===== config.mk =====
export PLATFORM = ihp-sg13g2
export DESIGN_NAME = vram_arbiter
export DESIGN_NICKNAME = d
export VERILOG_FILES = /design/src/rtl/vram_arbiter.sv
export SDC_FILE = /design/constraint.sdc
export NUM_CORES = 1
export LEC_CHECK = 0
export ABC_AREA = 1
export BUFFER_PORTS_ARGS = -buffer_cell sg13g2_buf_2
export CORE_ASPECT_RATIO = 0.5
export CORE_MARGIN = 35
export CORE_UTILIZATION = 45
export CTS_CLUSTER_SIZE = 6
export DETAILED_ROUTE_END_ITERATION = 8
export HOLD_SLACK_MARGIN = 0.03
export PLACE_DENSITY = 0.8
export SLEW_MARGIN = 20
export SYNTH_ARGS = -nofsm -noshare
export SYNTH_HDL_FRONTEND = slang
export SYNTH_SLANG_ARGS = --single-unit

===== constraint.sdc =====
create_clock -name clk -period 2.65 [get_ports clk]
set_clock_uncertainty 0.2 [all_clocks]
set_input_delay 0.795 -clock clk [delete_from_list [all_inputs] [get_ports clk]]
set_output_delay 0.795 -clock clk [all_outputs]
set_load 0.1 [all_outputs]

===== src/rtl/vram_arbiter.sv =====
// Shares one synchronous-read VRAM port between the pixel generator and a host.
// The pixel fetcher always wins; the host gets a one-cycle issue slot when the port is free.
module vram_arbiter #(
   parameter int ADDR_W = 14,
   parameter int DATA_W = 16
) (
   input  logic              clk,
   input  logic              rst_n,
   input  logic              px_active,
   input  logic [1:0]        px_phase,
   input  logic [ADDR_W-1:0] px_addr,
   output logic [DATA_W-1:0] px_rdata,
   input  logic              cpu_req,
   input  logic              cpu_we,
   input  logic [ADDR_W-1:0] cpu_addr,
   input  logic [DATA_W-1:0] cpu_wdata,
   output logic              cpu_ack,
   output logic [DATA_W-1:0] cpu_rdata,
   output logic [ADDR_W-1:0] mem_addr,
   output logic              mem_we,
   output logic [DATA_W-1:0] mem_wdata,
   input  logic [DATA_W-1:0] mem_rdata,
   output logic [15:0]       wait_cnt
);

   typedef enum logic [1:0] {
      IDLE,
      RD_WAIT,
      ACK
   } state_t;

   state_t            r_state;
   state_t            w_next;
   logic              r_we;
   logic [DATA_W-1:0] r_wdata;
   logic [DATA_W-1:0] r_rdata;
   logic [15:0]       r_waitCnt;
   logic              w_pxSlot;
   logic              w_issue;
   logic              w_wait;

   // Phase 3 is the pixel generator's staging phase, the only time it leaves the port alone.
   assign w_pxSlot = px_active && (px_phase != 2'd3);
   // rst_n gates the issue so no write can strobe the memory while reset is held.
   assign w_issue  = rst_n && (r_state == IDLE) && cpu_req && !w_pxSlot;
   assign w_wait   = (r_state == IDLE) && cpu_req && w_pxSlot;

   assign px_rdata  = mem_rdata;
   assign cpu_rdata = r_rdata;
   assign wait_cnt  = r_waitCnt;

   always_ff @(posedge clk or negedge rst_n) begin
      if (!rst_n) begin
         r_state <= IDLE;
      end else begin
         r_state <= w_next;
      end
   end

   always_comb begin
      w_next    = r_state;
      cpu_ack   = 1'b0;
      mem_addr  = px_addr;
      mem_we    = 1'b0;
      mem_wdata = r_wdata;
      case (r_state)
         IDLE: begin
            if (w_issue) begin
               mem_addr  = cpu_addr;
               mem_we    = cpu_we;
               mem_wdata = cpu_wdata;
               w_next    = cpu_we ? ACK : RD_WAIT;
            end
         end
         RD_WAIT: w_next = ACK;
         ACK: begin
            cpu_ack = 1'b1;
            w_next  = IDLE;
         end
         default: w_next = IDLE;
      endcase
   end

   always_ff @(posedge clk or negedge rst_n) begin
      if (!rst_n) begin
         r_we    <= 1'b0;
         r_wdata <= '0;
      end else if (w_issue) begin
         r_we    <= cpu_we;
         r_wdata <= cpu_wdata;
      end
   end

   // The read word lands one cycle after issue; capture it so it stays put until the next read.
   always_ff @(posedge clk or negedge rst_n) begin
      if (!rst_n) begin
         r_rdata <= '0;
      end else if ((r_state == RD_WAIT) && !r_we) begin
         r_rdata <= mem_rdata;
      end
   end

   always_ff @(posedge clk or negedge rst_n) begin
      if (!rst_n) begin
         r_waitCnt <= 16'd0;
      end else if (w_wait && (r_waitCnt != 16'hFFFF)) begin
         r_waitCnt <= r_waitCnt + 16'd1;
      end
   end

endmodule


Word-level counts from Yosys, hierarchy flattened
Cells that the tools add are included.
- bits of input ports: 67
- register bits after elaboration: 51
- multiplexer cells: 10
- reductions and logical operators: 11
- add/subtract/negate cells: 1
- equality and inequality tests: 5
- operators by type and width (kind ; number):
    2-to-1 mux 16 bit ; 2
    2-to-1 mux 14 bit ; 2
    adder 16 x 1 -> 16 bit, second input constant ; 1
    inequality test 16 bit, second input constant ; 1
    logical AND 1 bit ; 8
    2-to-1 mux 2 bit ; 2
    inequality test 2 bit, second input constant ; 2
    case mux 2 bit (2 select lines) ; 1
    2-to-1 mux 1 bit ; 3
    equality test 2 x 1 -> 1 bit, second input constant ; 1
    equality test 2 bit, second input constant ; 1
    logical NOT 1 bit ; 2
    logical NOT 2 bit ; 1

Depth between registers and ports, before layout
Gate-level depths: netlist (run 1).
- word-level depth: 6
- depth in mapped cells: 11
- depth with buffers taken out: 10

Worst setup path before layout (run 1)
Ideal clock, no wire load.
- path type: input -> output
- from: input port cpu_req
- to: output port mem_wdata[0]
- arrival: 1.679 ns
- path buffers: 1
- slack: -0.024 ns
- required time: 1.655 ns
- stages on the path: 4
- cells stage by stage: and3_1 nand2_1 buf_1 mux2_1
- cells in the longest elaborated chain, start to end: 4
- RTL lines (item ; line ; RTL):
    from (decl) ; 13 ; input logic cpu_req,
    logical AND 1 bit (2 in a row) ; 45 ; assign w_issue = rst_n && (r_state == IDLE) && cpu_req && !w_pxSlot;
    2-to-1 mux 16 bit ; n/a ;
    2-to-1 mux 16 bit ; 66 ; case (r_state)
    to (decl) ; 21 ; output logic [DATA_W-1:0] mem_wdata,
Every way passes these cells.

Worst setup path in the final report (run 1)
- from: input port px_active
- to: output port mem_addr[7]
- cells in the longest elaborated chain, start to end: 5
- RTL lines (item ; line ; RTL):
    from (decl) ; 9 ; input logic px_active,
    logical AND 1 bit ; 43 ; assign w_pxSlot = px_active && (px_phase != 2'd3);
    logical NOT 1 bit ; 45 ;
    logical AND 1 bit ; 45 ;
    2-to-1 mux 14 bit ; 68 ; if (w_issue) begin
    2-to-1 mux 14 bit ; 66 ;
    to (decl) ; 19 ; output logic [ADDR_W-1:0] mem_addr,
Every way passes these cells.

==> flow_summary.ini, run 1 <==
[global_route]
grt_max_degree = 9
grt_use_total_pct = 6.60
grt_pass1_vias = 2292
antenna_found_initial = 0
grt_pass1_wl_um = 20700
overflow = 0

[power_and_ir_drop]
vdd_drop_max_uv = 5910
power.total_w = 0.00318
p_per_area_nw_per_um2 = 441
leakagePower_nw = 202

[detailed_routing]
ant_nets = 0
wl_um = 15200
vias_per_cell = 5.65
drtIter0Drc = 84
first_pass_iters = 4
drc = 0
wl_per_cell_um = 39.3
vias = 2185

[sta]
layout_setup_ws_ns = 0.0656
worst_pin_slew_ns = 0.277
drv_slew = 0
drv_fanout = 0
hold-worst-slack_ns = 0.0855
slew_headroom_pct = 89.0
setup_viol = 0
period_needed_ns = 2.58
fmax_mhz = 387
hold_violations = 0
finalSetupTns_ns = 0
rsz0062_at_grt = no
fin_crit_sh_pct = 97.5

[die]
die_x_um = 210
io-pin-count = 147
start_util_pct = 49.1
coreArea_um2 = 8980
num_rows = 17
die_h_um = 140
dieArea_um2 = 29400
nWellTaps = 0

[setup_path]
critical_path_required_ns = 1.66
critPathMostFrequentCell = buf_8
critPathSlowestCell = mux2_2
arrival_ns = 1.59
cp_slowest_stage_delay_ns = 0.19
worst_setup_path_end_kind = output pin
critPathTopFamily = buffers and inverters
crit_buf_inv = 5
path_class = in -> out
startpoint_type = input port
critPathMaxFanout = 8
crit_chain = buf_2 -> inv_1 -> a21oi_2 -> nor2b_1 -> nand2_2 -> buf_8 -> buf_8 -> mux2_2 -> buf_16

[yosys]
ys_types = 20
netlist_instances = 229
ys_seq_area_share_pct = 56.6
syn_nets = 296
netlist_area_um2 = 4410
synth_top_area_share_pct = 56.6
synth_top_cell_by_area = dfrbpq_1
synthSimpleGateAreaFrac_pct = 14.8
synthMostInstantiatedCell = dfrbpq_1
syn_area_per_cell_um2 = 19.3
yosys_warnings = 1
synth_top_flop_cell = dfrbpq_1
synth-xor-area-share_pct = 1.97
synth_seq_cells = 51
synth_mux_area_share_pct = 18.9
synth_area_leaders = dfrbpq_1, mux2_1, nand2_1
synthTopCellsByCount = dfrbpq_1, mux2_1, nand2_1, buf_1, inv_1
synth_compound_area_share_pct = 1.23
synth_comb_area_leader = multiplexers

[clocking]
cts_tree = done
numCtsBuffers = 9
path_clk_slew_ns = 0.03
cts-hold-fix-buffers = 0
clock-sinks = 51
clk_latency_ns = 0.17
cts_setup_buffers = 0
root_buffer = buf_8
htree_levels = 3
ctsLongestPathBuffers = 2

[job]
maxCapViolations = 0

[final_layout]
drive_above_1_share_pct = 51.2
fin_nets = 451
diodes = 0
areaGrowthSynthToFinish_pct = 63.4
fin_util_pct = 80.3

[placement]
pre_cts_ws_ns = 0.00424
hpwl_um = 12700
port_buffers = 146
place_congestion = 0.634

[worst_hold_path]
hold_path.class = reg -> reg

[outcome]
outcome = complete, no violations
-- registers in the layout, indices dropped and copies added, names as in the netlist --
register / count
cpu_rdata: 16
r_wdata: 16
wait_cnt: 16
r_state: 2
r_we: 1
-- per-stage QoR --
stage               instances  cell area, um^2
global route              387             7210
finish                    387             7210
floorplan                 229             4460
CTS                       387             7190
detailed placement        373             6940
global placement          373             6940
-- final timing paths --
check	cells after the start	startpoint	slack, ns	end
worst max-delay path	9	px_active	0.07	mem_addr[7]
worst min-delay path	1	r_state[1]	0.09	r_state[1]
worst max register to register	12	wait_cnt[0]	0.37	wait_cnt[4]
worst min register to register	1	r_state[1]	0.09	r_state[1]
max in group asynchronous	6	rst_n	0.47	r_wdata[7]
min in group asynchronous	2	rst_n	0.77	wait_cnt[8]
-- worst reg2reg max path: stages, from the launching register on --
cell and delay [ns]:
dfrbpq_1 0.24, nand2_2 0.10, nor3_2 0.11, nand4_1 0.24, nor3_2 0.16, nand4_1 0.26
nor3_2 0.15, nand3_1 0.28, buf_1 0.15, buf_1 0.14, nand2_1 0.06, nand2_1 0.05
nand2_1 0.04
-- cell usage in the layout (no fill, tap or decap), drive strengths merged --
cell,count
a21oi,5
and3,1
buf,177
dfrbpq,51
inv,23
mux2,46
nand2,39
nand3,16
nand4,2
nor2,10
nor2b,3
nor3,6
o21ai,1
or2,1
xnor2,3
xor2,3
-- routing by layer --
| metal | routed length [um] | GRT usage, % | up-vias |
|---|---|---|---|
| Metal5 | 0 | 0 | - |
| Metal3 | 6210 | 9.97 | 44 |
| Metal1 | - | - | 1091 |
| Metal2 | 8750 | 17.2 | 1050 |
| Metal4 | 236 | 0.0441 | 0 |
-- layout make-up --
class                      instances  area (um^2)
clock buffer                       9          212
fill                             304         1770
inverter                          18         99.8
sequential                        51         2500
multi-input combinational        136         1690
timing repair buffer             168         2680
clock inverter                     5         27.2
-- cells by family (layout without fill, tap and decap cells) --
| kind of cell | count (synthesis) | in the layout |
|---|---|---|
| and+or+nand+nor | 78 | 78 |
| xor gates and xnor gates | 6 | 6 |
| DFF | 51 | 51 |
| muxes | 46 | 46 |
| AOI/OAI and AO/OA | 6 | 6 |
| buffers and inverters | 42 | 200 |
-- where the power goes --
group | internal (W) | total (W) | switching [W]
combinational | 0.000487 | 0.00140 | 0.000914
sequential | 0.00127 | 0.00134 | 0.0000668
clock | 0.000256 | 0.000439 | 0.000183
-- what timing repair did --
action,in CTS,in global routing
endpoints found under the setup margin,14,16
gates resized for setup,3,4
pin swaps,0,0
Power figures use the tool's default switching activity.
==> run 2: changes to the inputs <==
--- a/config.mk
+++ b/config.mk
@@ -5,15 +5,14 @@
 export SDC_FILE = /design/constraint.sdc
 export NUM_CORES = 1
 export LEC_CHECK = 0
-export ABC_AREA = 1
 export BUFFER_PORTS_ARGS = -buffer_cell sg13g2_buf_2
 export CORE_ASPECT_RATIO = 0.5
-export CORE_MARGIN = 35
 export CORE_UTILIZATION = 45
 export CTS_CLUSTER_SIZE = 6
 export DETAILED_ROUTE_END_ITERATION = 8
 export HOLD_SLACK_MARGIN = 0.03
 export PLACE_DENSITY = 0.8
+export RECOVER_POWER = 25
 export SLEW_MARGIN = 20
 export SYNTH_ARGS = -nofsm -noshare
 export SYNTH_HDL_FRONTEND = slang
==> run 2 against run 1 <==
Compared with the run above: area after synthesis is 0.90% lower; clock power hardly changed; sequential share of layout area is 0.66 points higher; synthesized cell count is 16% lower; global-route usage is 1.6 points higher; critical path type unchanged; critical endpoint is now mem_wdata[13]; largest cell class unchanged.
==> flow_summary.ini, run 2 <==
[clocking]
htree_levels = 3
path_clk_slew_ns = 0.03
clk_latency_ns = 0.17
ctsLongestPathBuffers = 2
clock-sinks = 51
numCtsBuffers = 9
cts-hold-fix-buffers = 0
root_buffer = buf_8
cts_tree = done

[final_layout]
final_common_cell = buf_2
drive_above_1_share_pct = 50.0
layout_common_cells = buf_2, dfrbpq_1, mux2_1
fin_nets = 412
fin_area_um2 = 7070
areaGrowthSynthToFinish_pct = 61.9
diodes = 0

[yosys]
synthTopCellsByCount = dfrbpq_1, mux2_1, buf_1, nand3_1
netlist_area_um2 = 4370
synthSimpleGateAreaFrac_pct = 12.3
syn_area_per_cell_um2 = 22.6
ys_seq_area_share_pct = 57.2
yosys_warnings = 1
netlist_instances = 193
synth_top_area_share_pct = 57.2
synth-xor-area-share_pct = 1.99
synth_top_flop_cell = dfrbpq_1
synth_area_leaders = dfrbpq_1, mux2_1, nor4_2
synth_compound_area_share_pct = 2.66
synth_mux_area_share_pct = 20.8
synth_top_cell_by_area = dfrbpq_1
syn_nets = 260
synth_seq_cells = 51
ys_types = 29
synth_comb_area_leader = multiplexers
synthMostInstantiatedCell = dfrbpq_1

[sta]
worst_pin_slew_ns = 0.367
drv_fanout = 0
layout_setup_ws_ns = 0.0544
hold_violations = 0
drv_slew = 0
setup_viol = 0
fin_crit_sh_pct = 97.9
rsz0062_at_grt = no
period_needed_ns = 2.60
slew_headroom_pct = 85.3
finalSetupTns_ns = 0
fmax_mhz = 385

[setup_path]
critical_path_required_ns = 1.66
worst_setup_path_end_kind = output pin
path_class = in -> out
crit_chain = buf_2 -> nand3_1 -> a21oi_2 -> buf_2 -> buf_8 -> mux2_1 -> buf_16
crit_buf_inv = 4
arrival_ns = 1.60
startpoint_type = input port
critPathMostFrequentCell = buf_2
critPathSlowestCell = mux2_1
critPathTopFamily = buffers and inverters
cp_slowest_stage_delay_ns = 0.21
critPathMaxFanout = 8

[die]
coreArea_um2 = 9440
num_rows = 18
io-pin-count = 147
nWellTaps = 0
die_h_um = 105
dieArea_um2 = 18300
start_util_pct = 46.3
die_x_um = 174

[detailed_routing]
vias_per_cell = 5.55
vias = 1932
drc = 0
wl_um = 10900
wl_per_cell_um = 31.4
drtIter0Drc = 42
ant_nets = 0
first_pass_iters = 4

[power_and_ir_drop]
vdd_drop_max_uv = 8100
leakagePower_nw = 234
p_per_area_nw_per_um2 = 471

[job]
maxCapViolations = 0

[placement]
port_buffers = 146
pre_cts_ws_ns = 0.0341
place_congestion = 0.640
postPlaceCellArea_um2 = 6830
hpwl_um = 9350

[global_route]
grt_pass1_wl_um = 16400
grt_pass1_vias = 2123
grt_max_degree = 9
grt_use_total_pct = 8.15
antenna_found_initial = 0
overflow = 0

[worst_hold_path]
hold_path.class = reg -> reg

[outcome]
outcome = complete, no violations
-- run 2: cell types whose count changed in the layout (fill, tap and decap cells not counted), moves of 4 or more --
cell     delta
nor4_2      +6
mux2_1     +31
nand3_1     -7
buf_1       -4
nor2_1      -9
nand2_1    -30
inv_1      -12
mux2_2     -27
-- run 2: cell type report --
class                   count  area, um^2
fillers                   361        2360
flip-flops and latches     51        2500
inverters                   5        27.2
clock buffers               9         212
clock inverters             5        27.2
repair buffers            165        2660
multi-input cells         113        1650
-- run 2: kinds of logic (layout without fill, tap and decap cells) --
kind of cell | Yosys count | after routing
DFF | 51 | 51
AOI/OAI and AO/OA | 11 | 11
muxes | 50 | 50
xor gates and xnor gates | 6 | 6
and+or+nand+nor | 46 | 46
buffers and inverters | 29 | 184
-- run 2: power by group --
group	switching (W)	internal, W
logic	0.00100	0.000496
registers	0.0000829	0.00131
clock network	0.000186	0.000256
-- run 2: worst reg2reg max path: stages, from the launching register on --
cell and delay (ns):
dfrbpq_1 0.25, and4_1 0.23, nand3_1 0.20, buf_1 0.21, nor4_1 0.21, mux2_1 0.21
-- run 2: worst paths after layout --
path | start | endpoint | slack [ns] | depth (start not counted)
min in group asynchronous | rst_n | wait_cnt[3] | 0.75 | 2
hold reg to reg | wait_cnt[12] | wait_cnt[12] | 0.09 | 1
max in group asynchronous | rst_n | cpu_rdata[6] | 0.50 | 6
hold / removal | wait_cnt[12] | wait_cnt[12] | 0.09 | 1
setup / recovery | rst_n | mem_wdata[13] | 0.05 | 7
setup reg to reg | wait_cnt[0] | wait_cnt[9] | 1.03 | 5
-- run 2: timing repair --
item / CTS / global route
resized for setup: 0 / 4
endpoints found under the hold margin: 0 / 0
setup buffers: 0 / 0
endpoints found under the setup margin: 0 / 5
-- run 2: metrics by stage --
stage | hold WS, ns | total power [W] | instances | util [%]
after CTS | 0.0935 | 0.00334 | 348 | 74.9
after global placement | 0.0775 | 0.00287 | 334 | 72.3
after floorplan | 0.0990 | 0.00235 | 193 | -
after detailed placement | 0.0842 | 0.00290 | 334 | 72.3
final | 0.0940 | 0.00333 | 348 | 75.0
after global routing | 0.112 | 0.00342 | 348 | 75.0
-- run 2: per-layer routing --
metal | global-route usage (%) | vias to the layer above | routed length, um
Metal1 | - | 1019 | -
Metal2 | 23.6 | 891 | 6810
Metal3 | 10.9 | 22 | 4060
Metal4 | 0 | 0 | 70
Metal5 | 0 | - | 0
